$ cat src/rtl/score_tracker_pkg.sv
// Shared definitions for the score tracker: grade and FSM encodings, timing
// window bases, point values, mod multipliers, level thresholds, and the
// widths of the octave/note/length fields carried with each judged note.
package score_tracker_pkg;

    localparam int OCT_W  = 3;
    localparam int NOTE_W = 4;
    localparam int LEN_W  = 3;

    typedef enum logic [2:0] {
        GRADE_P, GRADE_S, GRADE_A, GRADE_B, GRADE_C, GRADE_MISS
    } grade_e;

    typedef enum logic [2:0] {
        ST_IDLE, ST_JUDGE, ST_WAIT_SCORE, ST_WAIT_ACC, ST_UPDATE
    } state_e;

    // Window bases; all but P shrink by 3*difficulty
    localparam logic [7:0] WIN_P = 8'd16;
    localparam logic [7:0] WIN_S = 8'd64;
    localparam logic [7:0] WIN_A = 8'd97;
    localparam logic [7:0] WIN_B = 8'd127;
    localparam logic [7:0] WIN_C = 8'd188;

    localparam logic [13:0] ACC_FULL  = 14'd10000;
    localparam logic [13:0] LVL_S_MIN = 14'd9500;
    localparam logic [13:0] LVL_A_MIN = 14'd9000;
    localparam logic [13:0] LVL_B_MIN = 14'd8000;
    localparam logic [13:0] LVL_C_MIN = 14'd7000;

    localparam logic [6:0] PCT_DIV = 7'd100;

    // Captured non-timestamp fields of one judged note
    typedef struct packed {
        logic              miss;
        logic [OCT_W-1:0]  hit_oct;
        logic [OCT_W-1:0]  goal_oct;
        logic [NOTE_W-1:0] hit_note;
        logic [NOTE_W-1:0] goal_note;
        logic [LEN_W-1:0]  hit_len;
        logic [LEN_W-1:0]  goal_len;
    } hit_req_t;

    function automatic logic [8:0] grade_points(input grade_e g);
        case (g)
            GRADE_P: return 9'd320;
            GRADE_S: return 9'd300;
            GRADE_A: return 9'd200;
            GRADE_B: return 9'd100;
            GRADE_C: return 9'd50;
            default: return 9'd0;
        endcase
    endfunction

    // Percent multiplier: Normal, NoFail, HalfTime, DoubleTime
    function automatic logic [6:0] mod_mult(input logic [1:0] m);
        case (m)
            2'b00:   return 7'd100;
            2'b01:   return 7'd50;
            2'b10:   return 7'd50;
            default: return 7'd110;
        endcase
    endfunction

    function automatic logic [2:0] acc_level(input logic [13:0] acc, input logic [1:0] m);
        if (acc == ACC_FULL)  return (m == 2'b11) ? 3'd0 : 3'd1;
        if (acc >= LVL_S_MIN) return 3'd2;
        if (acc >= LVL_A_MIN) return 3'd3;
        if (acc >= LVL_B_MIN) return 3'd4;
        if (acc >= LVL_C_MIN) return 3'd5;
        return 3'd6;
    endfunction

endpackage

$ cat src/rtl/score_tracker_seq_divider.sv
// Restoring unsigned divider, one quotient bit per cycle.
// Ports: start (load operands, restarts any division in flight),
// dividend/divisor (W bits), quotient (W bits), done (1-cycle pulse
// W+1 cycles after the start cycle). Divide by zero gives all-ones.
module seq_divider #(
    parameter int W = 32
) (
    input  logic         clk,
    input  logic         rst_n,
    input  logic         start,
    input  logic [W-1:0] dividend,
    input  logic [W-1:0] divisor,
    output logic [W-1:0] quotient,
    output logic         done
);
    localparam int CW = $clog2(W + 1);

    logic [W-1:0]  rem_q, rem_d, quo_q, quo_d, dvs_q, dvs_d;
    logic [CW-1:0] cnt_q, cnt_d;
    logic          run_q, run_d, done_q, done_d;
    logic [W:0]    rem_sh;
    logic          ge;

    // Dividend bits shift out of quo_q into the remainder while quotient
    // bits shift in behind them.
    assign rem_sh = {rem_q, quo_q[W-1]};
    assign ge     = rem_sh >= {1'b0, dvs_q};

    always_comb begin
        rem_d  = rem_q;
        quo_d  = quo_q;
        dvs_d  = dvs_q;
        cnt_d  = cnt_q;
        run_d  = run_q;
        done_d = 1'b0;
        if (start) begin
            rem_d = '0;
            quo_d = dividend;
            dvs_d = divisor;
            cnt_d = CW'(W);
            run_d = 1'b1;
        end else if (run_q) begin
            // When ge holds the true difference is below 2^W, so W-bit
            // subtraction is exact.
            rem_d = ge ? (rem_sh[W-1:0] - dvs_q) : rem_sh[W-1:0];
            quo_d = {quo_q[W-2:0], ge};
            cnt_d = cnt_q - 1'b1;
            if (cnt_q == CW'(1)) begin
                run_d  = 1'b0;
                done_d = 1'b1;
            end
        end
    end

    always_ff @(posedge clk) begin
        if (!rst_n) begin
            rem_q  <= '0;
            quo_q  <= '0;
            dvs_q  <= '0;
            cnt_q  <= '0;
            run_q  <= 1'b0;
            done_q <= 1'b0;
        end else begin
            rem_q  <= rem_d;
            quo_q  <= quo_d;
            dvs_q  <= dvs_d;
            cnt_q  <= cnt_d;
            run_q  <= run_d;
            done_q <= done_d;
        end
    end

    assign quotient = quo_q;
    assign done     = done_q;
endmodule

$ cat src/rtl/score_tracker.sv
// Sequential note scorer. Accepts one judged note per hit_valid/hit_ready
// handshake, grades its timing against difficulty-scaled windows, and keeps
// mod-weighted score, combo/max combo, per-grade counts, accuracy (basis
// points) and letter level. Inputs: start/total_note/mod/difficulty (chart
// setup), hit_* / goal_* (note request). Outputs: score, combo, max_combo,
// cnt_*, acc, level, busy, done, hit_ready.
module score_tracker
    import score_tracker_pkg::*;
#(
    parameter int TIME_W  = 20,
    parameter int SCORE_W = 24,
    parameter int CNT_W   = 16,
    parameter int DIV_W   = 32
) (
    input  logic               clk,
    input  logic               rst_n,
    input  logic               start,
    input  logic [CNT_W-1:0]   total_note,
    input  logic [1:0]         mod,
    input  logic [3:0]         difficulty,
    input  logic               hit_valid,
    output logic               hit_ready,
    input  logic               hit_miss,
    input  logic [TIME_W-1:0]  hit_time,
    input  logic [TIME_W-1:0]  goal_time,
    input  logic [OCT_W-1:0]   hit_octave,
    input  logic [OCT_W-1:0]   goal_octave,
    input  logic [NOTE_W-1:0]  hit_note,
    input  logic [NOTE_W-1:0]  goal_note,
    input  logic [LEN_W-1:0]   hit_length,
    input  logic [LEN_W-1:0]   goal_length,
    output logic [SCORE_W-1:0] score,
    output logic [CNT_W-1:0]   combo,
    output logic [CNT_W-1:0]   max_combo,
    output logic [CNT_W-1:0]   cnt_p,
    output logic [CNT_W-1:0]   cnt_s,
    output logic [CNT_W-1:0]   cnt_a,
    output logic [CNT_W-1:0]   cnt_b,
    output logic [CNT_W-1:0]   cnt_c,
    output logic [CNT_W-1:0]   cnt_miss,
    output logic [13:0]        acc,
    output logic [2:0]         level,
    output logic               busy,
    output logic               done
);
    state_e                   state_q, state_d;
    hit_req_t                 req_q, req_d;
    logic [TIME_W-1:0]        ht_q, ht_d, gt_q, gt_d;
    logic [CNT_W-1:0]         total_q, total_d, judged_q, judged_d;
    logic [1:0]               mod_q, mod_d;
    logic [3:0]               diff_q, diff_d;
    logic [SCORE_W-1:0]       score_q, score_d;
    logic [CNT_W-1:0]         combo_q, combo_d, maxc_q, maxc_d;
    logic [5:0][CNT_W-1:0]    cnt_q, cnt_d;
    logic [DIV_W-1:0]         raw_q, raw_d;
    logic [13:0]              acc_q, acc_d;
    logic [2:0]               level_q, level_d;
    logic                     done_q, done_d;
    logic                     acc_go_q, acc_go_d;
    logic [DIV_W-1:0]         acc_dvd_q, acc_dvd_d, acc_dvs_q, acc_dvs_d;

    logic                     div_start, div_done;
    logic [DIV_W-1:0]         div_dvd, div_dvs, div_q;

    logic signed [TIME_W:0]   dt;
    logic [TIME_W:0]          t_abs;
    logic [7:0]               d3;
    grade_e                   grade;
    logic [8:0]               pts;
    logic [DIV_W:0]           raw_sum, score_sum;

    function automatic logic [CNT_W-1:0] inc_sat(input logic [CNT_W-1:0] v);
        return (&v) ? v : v + 1'b1;
    endfunction

    // Grade of the captured note
    always_comb begin
        dt    = $signed({1'b0, ht_q}) - $signed({1'b0, gt_q});
        t_abs = dt[TIME_W] ? $unsigned(-dt) : $unsigned(dt);
        d3    = {4'b0, diff_q} * 8'd3;
        if (req_q.miss || req_q.hit_oct != req_q.goal_oct ||
            req_q.hit_note != req_q.goal_note || req_q.hit_len != req_q.goal_len)
            grade = GRADE_MISS;
        else if (t_abs < (TIME_W+1)'(WIN_P))      grade = GRADE_P;
        else if (t_abs < (TIME_W+1)'(WIN_S - d3)) grade = GRADE_S;
        else if (t_abs < (TIME_W+1)'(WIN_A - d3)) grade = GRADE_A;
        else if (t_abs < (TIME_W+1)'(WIN_B - d3)) grade = GRADE_B;
        else if (t_abs < (TIME_W+1)'(WIN_C - d3)) grade = GRADE_C;
        else                                      grade = GRADE_MISS;
        pts = grade_points(grade);
    end

    assign raw_sum   = (DIV_W+1)'(raw_q) + (DIV_W+1)'(pts);
    assign score_sum = (DIV_W+1)'(score_q) + (DIV_W+1)'(div_q);

    // The score divide loads straight from the judge logic; the accuracy
    // divide loads from registered operands so the multiplies stay off the
    // divider load path (this costs the one extra cycle in WAIT_ACC).
    assign div_start = (state_q == ST_JUDGE) || acc_go_q;
    assign div_dvd   = (state_q == ST_JUDGE) ? DIV_W'(pts) * DIV_W'(mod_mult(mod_q)) : acc_dvd_q;
    assign div_dvs   = (state_q == ST_JUDGE) ? DIV_W'(PCT_DIV) : acc_dvs_q;

    always_comb begin
        state_d   = state_q;
        req_d     = req_q;
        ht_d      = ht_q;
        gt_d      = gt_q;
        total_d   = total_q;
        judged_d  = judged_q;
        mod_d     = mod_q;
        diff_d    = diff_q;
        score_d   = score_q;
        combo_d   = combo_q;
        maxc_d    = maxc_q;
        cnt_d     = cnt_q;
        raw_d     = raw_q;
        acc_d     = acc_q;
        level_d   = level_q;
        done_d    = done_q;
        acc_go_d  = 1'b0;
        acc_dvd_d = acc_dvd_q;
        acc_dvs_d = acc_dvs_q;
        case (state_q)
            ST_IDLE: begin
                if (total_q == '0) done_d = 1'b1;
                if (hit_valid && hit_ready) begin
                    req_d   = '{hit_miss, hit_octave, goal_octave, hit_note,
                                goal_note, hit_length, goal_length};
                    ht_d    = hit_time;
                    gt_d    = goal_time;
                    state_d = ST_JUDGE;
                end
            end
            ST_JUDGE: begin
                cnt_d[grade] = inc_sat(cnt_q[grade]);
                raw_d        = raw_sum[DIV_W] ? '1 : raw_sum[DIV_W-1:0];
                judged_d     = inc_sat(judged_q);
                case (grade)
                    GRADE_P, GRADE_S: combo_d = inc_sat(combo_q);
                    GRADE_A:          combo_d = combo_q;
                    default:          combo_d = '0;
                endcase
                if (combo_d > maxc_q) maxc_d = combo_d;
                state_d = ST_WAIT_SCORE;
            end
            ST_WAIT_SCORE: begin
                if (div_done) begin
                    score_d = (score_sum > (DIV_W+1)'({SCORE_W{1'b1}})) ? '1 : score_sum[SCORE_W-1:0];
                    // raw*10000/(judged*320) reduced to raw*125/(judged*4):
                    // same quotient, far more headroom before overflow.
                    acc_dvd_d = raw_q * DIV_W'(125);
                    acc_dvs_d = DIV_W'({judged_q, 2'b00});
                    acc_go_d  = 1'b1;
                    state_d   = ST_WAIT_ACC;
                end
            end
            ST_WAIT_ACC: begin
                if (div_done && !acc_go_q) begin
                    acc_d   = (div_q >= DIV_W'(ACC_FULL)) ? ACC_FULL : div_q[13:0];
                    state_d = ST_UPDATE;
                end
            end
            ST_UPDATE: begin
                level_d = acc_level(acc_q, mod_q);
                done_d  = (judged_q == total_q);
                state_d = ST_IDLE;
            end
            default: state_d = ST_IDLE;
        endcase
        if (start) begin
            state_d  = ST_IDLE;
            total_d  = total_note;
            mod_d    = mod;
            diff_d   = difficulty;
            judged_d = '0;
            score_d  = '0;
            combo_d  = '0;
            maxc_d   = '0;
            cnt_d    = '0;
            raw_d    = '0;
            acc_d    = ACC_FULL;
            level_d  = 3'd1;
            done_d   = 1'b0;
            acc_go_d = 1'b0;
        end
    end

    always_ff @(posedge clk) begin
        if (!rst_n) begin
            state_q   <= ST_IDLE;
            req_q     <= '0;
            ht_q      <= '0;
            gt_q      <= '0;
            total_q   <= '0;
            judged_q  <= '0;
            mod_q     <= '0;
            diff_q    <= '0;
            score_q   <= '0;
            combo_q   <= '0;
            maxc_q    <= '0;
            cnt_q     <= '0;
            raw_q     <= '0;
            acc_q     <= ACC_FULL;
            level_q   <= 3'd1;
            done_q    <= 1'b0;
            acc_go_q  <= 1'b0;
            acc_dvd_q <= '0;
            acc_dvs_q <= '0;
        end else begin
            state_q   <= state_d;
            req_q     <= req_d;
            ht_q      <= ht_d;
            gt_q      <= gt_d;
            total_q   <= total_d;
            judged_q  <= judged_d;
            mod_q     <= mod_d;
            diff_q    <= diff_d;
            score_q   <= score_d;
            combo_q   <= combo_d;
            maxc_q    <= maxc_d;
            cnt_q     <= cnt_d;
            raw_q     <= raw_d;
            acc_q     <= acc_d;
            level_q   <= level_d;
            done_q    <= done_d;
            acc_go_q  <= acc_go_d;
            acc_dvd_q <= acc_dvd_d;
            acc_dvs_q <= acc_dvs_d;
        end
    end

    // A chart start also clears the divider so a stale division cannot
    // finish into the new chart.
    seq_divider #(.W(DIV_W)) u_div (
        .clk      (clk),
        .rst_n    (rst_n && !start),
        .start    (div_start),
        .dividend (div_dvd),
        .divisor  (div_dvs),
        .quotient (div_q),
        .done     (div_done)
    );

    assign hit_ready = (state_q == ST_IDLE) && !done_q;
    assign busy      = (state_q != ST_IDLE);
    assign score     = score_q;
    assign combo     = combo_q;
    assign max_combo = maxc_q;
    assign cnt_p     = cnt_q[GRADE_P];
    assign cnt_s     = cnt_q[GRADE_S];
    assign cnt_a     = cnt_q[GRADE_A];
    assign cnt_b     = cnt_q[GRADE_B];
    assign cnt_c     = cnt_q[GRADE_C];
    assign cnt_miss  = cnt_q[GRADE_MISS];
    assign acc       = acc_q;
    assign level     = level_q;
    assign done      = done_q;
endmodule
$ cat config.mk
export PLATFORM = ihp-sg13g2
export DESIGN_NAME = score_tracker
export DESIGN_NICKNAME = d
export VERILOG_FILES = /design/src/rtl/score_tracker_pkg.sv /design/src/rtl/score_tracker_seq_divider.sv /design/src/rtl/score_tracker.sv
export SDC_FILE = /design/constraint.sdc
export NUM_CORES = 2
export LEC_CHECK = 0
export BUFFER_PORTS_ARGS = -buffer_cell sg13g2_buf_4
export CORE_UTILIZATION = 50
export DETAILED_ROUTE_END_ITERATION = 10
export MAX_ROUTING_LAYER = Metal4
export PLACE_DENSITY = 0.68
export RECOVER_POWER = 25
export SLEW_MARGIN = 20
export SYNTH_ARGS = -nofsm -noshare
export SYNTH_HDL_FRONTEND = slang
export SYNTH_HIERARCHICAL = 1
export SYNTH_SLANG_ARGS = --single-unit
$ cat constraint.sdc
create_clock -name clk -period 7.2 [get_ports clk]
set_input_delay 1.08 -clock clk [delete_from_list [all_inputs] [get_ports clk]]
set_output_delay 1.08 -clock clk [all_outputs]
set_load 0.005 [all_outputs]
* Word level (Yosys, flattened, before mapping) *
Index checks and enable logic that the tools add are counted.

storage, ports and cells
  memory bits (read-only) = 0
  memories kept = 0
  bits in latches = 0
  bits in writable memories = 0
  register bits = 457

cells by class
  shift-type cells = 0
  eq/ne operators = 21
  reduce and logical (&&, ||, !) cells = 35
  magnitude comparators = 15
  add/subtract/negate cells = 13
  bitwise logic cells = 5
  multiply operators = 3
  muxes and demuxes = 71
  divide/modulo/power cells = 0

operator list
  operator               number
  $mux 32                5
  $bwmux 96              1
  $lt 21x21->1           4
  $mux 16                5
  $mux 3                 19
  $add 16x1->16 const B  3
  $bmux 16 s3            1
  $demux 16 s3           1
  $reduce_and 16->1      3
  $pmux 9 s5             1
  $add 24x32->33         1
  $add 32x9->33          1
  $ge 33x32->1           1
  $gt 33x24->1 const B   1
  $ge 32x14->1 const B   1
  $mul 32x7->32 const B  1
  $pmux 16 s2            1
  $sub 32x32->32         1
  $ge 14x13->1 const B   2
  $ge 14x14->1 const B   2
  $mux 1                 28
  $mux 24                1
  $sub 7x6->8 const A    3
  $lt 21x5->1 const B    1
  other kinds (41)       75

* Logic depth before layout (Yosys ltp) *
  word-level depth = 22
  mapped depth = 47
  gate-level depth less buffers = 33

* Modules after synthesis *
Netlist, hierarchy kept.

by module, submodules not included
  module         instances  cells an instance  area each (sq um)  seq. area each (sq um)
  score_tracker  1          4126               54241.8            17293.0
  seq_divider    1          874                12644.4            5094.8

* Least setup slack after synthesis *
No wires, ideal clock.

  path type = reg-to-reg
  from = register gt_q[0]
  to = register cnt_q, in the netlist cnt_s[12]
  buffers on the path = 15
  required time = 7075 ps
  setup slack = 2113 ps
  cell stages (with the launch flop) = 46
  arrival time = 4963 ps
  path through = dfrbpq_1 -> buf_16 -> nor2b_2 -> buf_8 -> a221oi_1 -> nor3_1 -> o21ai_1 -> buf_4 -> a21oi_2 -> o21ai_1 -> a22oi_1 -> nor4_2 -> o21ai_1 -> a221oi_1 -> buf_2 -> a21o_2 -> buf_8 -> and3_2 -> [... 10 more ...] -> a221oi_1 -> buf_4 -> buf_8 -> mux2_1 -> a22oi_1 -> nand4_1 -> nor3_2 -> and4_1 -> buf_8 -> and4_1 -> buf_8 -> nand3_1 -> buf_4 -> buf_16 -> o21ai_1 -> buf_8 -> nand2_2 -> a21oi_2

between the ends
  cells in the longest elaborated chain, start to end = 15
  elaborated cells on any way between the ends = 25

RTL lines
  what                                                                       RTL line                                   source
  from (decl)                                                                score_tracker.sv:48                        logic [TIME_W-1:0] ht_q, ht_d, gt_q, gt_d;
  from (signal assigned)                                                     score_tracker.sv:213                       gt_q <= gt_d;
  $sub 20x20->21 *                                                           score_tracker.sv:78                        dt = $signed({1'b0, ht_q}) - $signed({1'b0, gt_q});
  $neg 21->21                                                                score_tracker.sv:79                        t_abs = dt[TIME_W] ? $unsigned(-dt) : $unsigned(dt);
  $mux 21 *                                                                  score_tracker.sv:79
  $lt 21x21->1                                                               score_tracker.sv:88                        else if (t_abs < (TIME_W+1)'(WIN_C - d3)) grade = GRADE_C;
  $mux 1                                                                     score_tracker.sv:88
  $mux 3                                                                     score_tracker.sv:87                        else if (t_abs < (TIME_W+1)'(WIN_B - d3)) grade = GRADE_B;
  $mux 3                                                                     score_tracker.sv:86                        else if (t_abs < (TIME_W+1)'(WIN_A - d3)) grade = GRADE_A;
  $mux 3                                                                     score_tracker.sv:85                        else if (t_abs < (TIME_W+1)'(WIN_S - d3)) grade = GRADE_S;
  $mux 3 *                                                                   score_tracker.sv:84                        else if (t_abs < (TIME_W+1)'(WIN_P)) grade = GRADE_P;
  $mux 3 *                                                                   score_tracker.sv:81                        if (req_q.miss || req_q.hit_oct != req_q.goal_oct ||
  $bmux 16 s3 (tied with other cells)                                        score_tracker.sv:135                       cnt_d[grade] = inc_sat(cnt_q[grade]);
  $mux 16 (implied by the code) / $logic_and 1x1->1 (equally long branches)  score_tracker.sv:135
  $add 16x1->16 (tied with other cells)                                      score_tracker.sv:73                        return (&v) ? v : v + 1'b1;
  $mux 16 / $demux 16 s3 (equally long branches)                             score_tracker.sv:73, score_tracker.sv:135
  $bwmux 96 *                                                                score_tracker.sv:135
  to (signal assigned)                                                       score_tracker.sv:221                       cnt_q <= cnt_d;
  to (decl)                                                                  score_tracker.sv:54                        logic [5:0][CNT_W-1:0] cnt_q, cnt_d;

Every way passes the cells marked *; elsewhere a longest branch is shown, timed or not. The select of a mux whose other input is x is not followed.
A chain may end at the register's enable or synchronous reset.

* Worst setup path after layout *
  from = register gt_q[1]
  to = register maxc_q[1], in the netlist max_combo[1]

between the ends
  cells in the longest elaborated chain, start to end = 16
  elaborated cells on any way between the ends = 22

RTL lines
  what                                                  RTL line              source
  $sub 20x20->21 *                                      score_tracker.sv:78
  $neg 21->21                                           score_tracker.sv:79
  $mux 21 *                                             score_tracker.sv:79
  $lt 21x21->1                                          score_tracker.sv:88
  $mux 1                                                score_tracker.sv:88
  $mux 3                                                score_tracker.sv:87
  $mux 3                                                score_tracker.sv:86
  $mux 3                                                score_tracker.sv:85
  $mux 3 *                                              score_tracker.sv:84
  $mux 3 *                                              score_tracker.sv:81
  $eq 3x1->1 / $logic_not 3->1 (equally long branches)  score_tracker.sv:138  case (grade)
  $reduce_or 2->1                                       n/a
  $pmux 16 s2 *                                         score_tracker.sv:138
  $mux 16 *                                             score_tracker.sv:123  case (state_q)
  $gt 16x16->1                                          score_tracker.sv:143  if (combo_d > maxc_q) maxc_d = combo_d;
  $reduce_and 2->1 (no source line)                     n/a
  to (signal assigned)                                  score_tracker.sv:220  maxc_q <= maxc_d;
  to (decl)                                             score_tracker.sv:53   logic [CNT_W-1:0] combo_q, combo_d, maxc_q, maxc_d;

Marked as above.

==> impl_metrics.yaml <==
worst_hold_path:
  hp-class: "register to register"
  min_from: "u_div/cnt_q[4]"
  whs_endpoint: "u_div/cnt_q[4]"
  min_path_cells: 2
drt:
  wirelength_mm: 143
  routedWlPerCell_um: 25.6
  drtAntennaViolNets: 0
  drt_pass1_iterations: 5
  vias_per_cell: 6.10
  drc: 0
  via_count: 34000
  drtIter0Drc: 2109
clock_tree:
  numCtsBuffers: 75
  htree_levels: 4
  cts_resized: 0
  clk_latency_ps: 340
  root_buffer: "buf_16"
  cts_buffer_depth: 3
  clock-sinks: 457
  clkTransAtPathRegs_ps: 20
  cts_tree: "done"
critical_path:
  crit_slowest_cell: "a221oi_1"
  reg2reg_slack_ps: 650
  cp.required_ps: 7410
  crit_type: "register to register"
  cp-end-kind: "register"
  critPathArrivalTime_ps: 6760
  critPathLaunchType: "register"
  cpMostUsedCell: "o21ai_1"
  r2r-end: "max_combo[1]"
  critPathMaxFanout: 8
  r2r.worst_path.cells: 34
  rr_startpoint: "gt_q[1]"
  cpPeakStageDelay_ps: 600
placed_design:
  placed_cell_area_sq_mm: 0.0711
  gp_congestion: 0.631
  port_buffers: 258
  place_hpwl_mm: 113
yosys:
  yosysTopAreaCellShare_pct: 33.5
  yosysSeqAreaShare_pct: 33.5
  synthTopCellsByArea: "dfrbpq_1 (33%), o21ai_1 (7.2%), xnor2_1 (6.9%)"
  synthFlopType: "dfrbpq_1"
  yosysTopAreaCell: "dfrbpq_1"
  yosysWarnings: 4
  syn-cell-area_sq_mm: 0.0669
  postSynthRegisterBits: 457
  syn_inst: 5000
  syn_area_per_cell_sq_um: 13.4
  ys_types: 43
timing:
  fin_crit_ps: 6550
  slew_headroom_pct: 56.8
  finalSetupTns_ps: 0
  skew_ps: 20.2
  fanout_violations: 1
  fmax_ghz: 0.153
  slew_violations: 0
  finalSetupViolations: 0
  hold_viol: 0
  fin_crit_sh_pct: 90.9
  worst_slew_pin_slew_ps: 1080
  rsz0062_at_grt: "no"
layout:
  diodes: 0
  utilization_pct: 56.4
  multiInputGateArea_sq_mm: 0.0380
  final_cell_area_sq_mm: 0.0748
  fin_nets: 5655
  drive_above_1_share_pct: 5.90
  nFillCells: 7461
  seq_area_sq_mm: 0.0224
  area_delta_synth_final_pct: 11.8
die:
  die_area_sq_mm: 0.161
  tap_cells: 0
  ios: 259
  die_h_um: 401
  rows: 96
  coreArea_sq_mm: 0.133
  die_width_um: 401
  initial_core_util_pct: 50.5
global_route:
  antenna_found_initial: 0
  grtUsageTotal_pct: 15.5
  grt_first_pass_wirelength_mm: 221
  grt_max_degree: 17
  gr-total-overflow: 0
  first_global_vias: 33100
  use_metal2_pct: 28.4
  use_metal3_pct: 17.3
  grt_use_metal4_pct: 0.443
  busiest_layer: "Metal2"
outcome:
  status: "finished with violations"
  violations: "fanout limit"
power:
  total_power_w: 0.00662
  p_leak_nw: 3960
  vdd_drop_max_uv: 3310
  power_density_mw_per_mm2: 88.5
flow_run:
  max_cap_viol_count: 0
[cell usage after synthesis (2+ instances only)]
cell,n
or2_1,58
a21o_2,4
mux2_1,168
buf_1,431
and4_1,14
a22oi_1,90
inv_2,3
a21oi_2,12
buf_16,2
nor2_2,46
nor3_2,19
a21o_1,67
nand2_2,9
nand4_1,31
tiehi,2
xnor2_1,318
nor4_2,7
buf_4,52
nor2_1,519
nand3_1,115
nand3b_1,28
dfrbpq_1,457
a221oi_1,81
nor2b_1,97
or4_1,11
nand2b_1,126
buf_8,38
a21oi_1,399
and3_1,20
o21ai_1,534
nor3_1,133
nor4_1,41
nand2b_2,2
and2_1,344
nand2_1,379
nor2b_2,2
buf_2,61
or3_1,16
inv_1,183
xor2_1,78
[what timing repair did]
action	in CTS	in global routing
hold buffers	0	0
setup endpoints to repair	0	17
setup buffers	0	2
[layout make-up]
| class | count | area share, % |
|---|---|---|
| Inverter | 186 | 1.36 |
| Sequential cell | 457 | 29.9 |
| Clock inverter | 1 | 0.00728 |
| Multi-Input combinational cell | 3770 | 50.9 |
| Tie cell | 473 | 4.59 |
| Timing Repair Buffer | 605 | 8.28 |
| Clock buffer | 82 | 4.97 |
[flip-flops by register name, summed over array words and instances (netlist names), 20 cells and up]
register / cells
u_div/quotient: 32
raw_q: 32
acc_dvd_q: 32
gt_q: 20
u_div/rem_q: 32
ht_q: 20
u_div/dvs_q: 32
req_q: 21
score: 24
[per-stage QoR]
step / hold WS (ps) / setup slack, ps / cells
2_1_floorplan: 265 / 2110 / 5470
3_3_place_gp: 293 / 822 / 5489
3_5_place_dp: 296 / 637 / 5489
4_1_cts: 304 / 582 / 5572
5_1_grt: 331 / 15.1 / 5574
6_report: 302 / 652 / 5574
[metal layers]
| layer | wire length, um | share of wire, % | up-vias |
|---|---|---|---|
| Metal1 | - | - | 17700 |
| Metal2 | 76600 | 54 | 15500 |
| Metal3 | 60100 | 42 | 863 |
| Metal4 | 5950 | 4.2 | 0 |
| Metal5 | 0 | 0 | - |
[worst max-delay path: cells and delay by family, from the launching register on]
family,cells,cell delay [ps]
AO/OA/AOI/OAI,16,3230
AND/OR/NAND/NOR,13,2090
flip-flops,1,190
buffers and inverters,4,780
XOR/XNOR,1,120
[how the worst max path moves through the flow]
stage	from	endpoint	slack [ps]	cells past startpoint
5_1_grt	ht_q[1]	max_combo[1]	20	33
6_report	gt_q[1]	max_combo[1]	650	34
3_5_place_dp	gt_q[1]	cnt_c[4]	640	33
4_1_cts	gt_q[1]	cnt_b[2]	580	33
3_3_place_gp	ht_q[0]	cnt_c[4]	820	33
2_1_floorplan	gt_q[0]	cnt_s[12]	2110	45
[placed cells by master, fill, tap and decap left out, types with 14 or more instances in the layout]
| cell | Yosys | routed |
|---|---|---|
| nand3b_1 | 28 | 28 |
| tielo | 1 | 16 |
| dfrbpq_1 | 457 | 457 |
| inv_1 | 183 | 184 |
| nand3_1 | 115 | 115 |
| a221oi_1 | 81 | 81 |
| tiehi | 2 | 457 |
| a21o_1 | 67 | 67 |
| nor2_1 | 519 | 519 |
| nand4_1 | 31 | 31 |
| a21oi_1 | 399 | 399 |
| a22oi_1 | 90 | 90 |
| or2_1 | 58 | 58 |
| xnor2_1 | 318 | 318 |
| nand2_1 | 379 | 379 |
| buf_4 | 52 | 140 |
| xor2_1 | 78 | 78 |
| o21ai_1 | 534 | 534 |
| and2_1 | 344 | 344 |
| buf_16 | 2 | 82 |
| or3_1 | 16 | 16 |
| nor4_1 | 41 | 41 |
| buf_1 | 431 | 356 |
| nand2b_1 | 126 | 126 |
| dlygate4sd2_1 | 0 | 108 |
| nor3_2 | 19 | 19 |
| nor2_2 | 46 | 46 |
| and4_1 | 14 | 14 |
| nor2b_1 | 97 | 97 |
| and3_1 | 20 | 20 |
| nor3_1 | 133 | 133 |
| mux2_1 | 168 | 168 |
[power breakdown]
| part | internal [W] | switching (W) |
|---|---|---|
| clock | 0.00165 | 0.000840 |
| sequential | 0.00348 | 0.0000260 |
| combinational | 0.000246 | 0.000368 |
[kinds of logic after synthesis]
family	Yosys count	share of synthesized area [%]
other cells	3	0.0326
simple gates	2019	26.2
xor+xnor	396	8.59
buf+inv	770	9.63
mux	168	4.56
compound gates	1187	17.5
flops	457	33.5
Note: power is estimated with default switching activity, not from simulation.
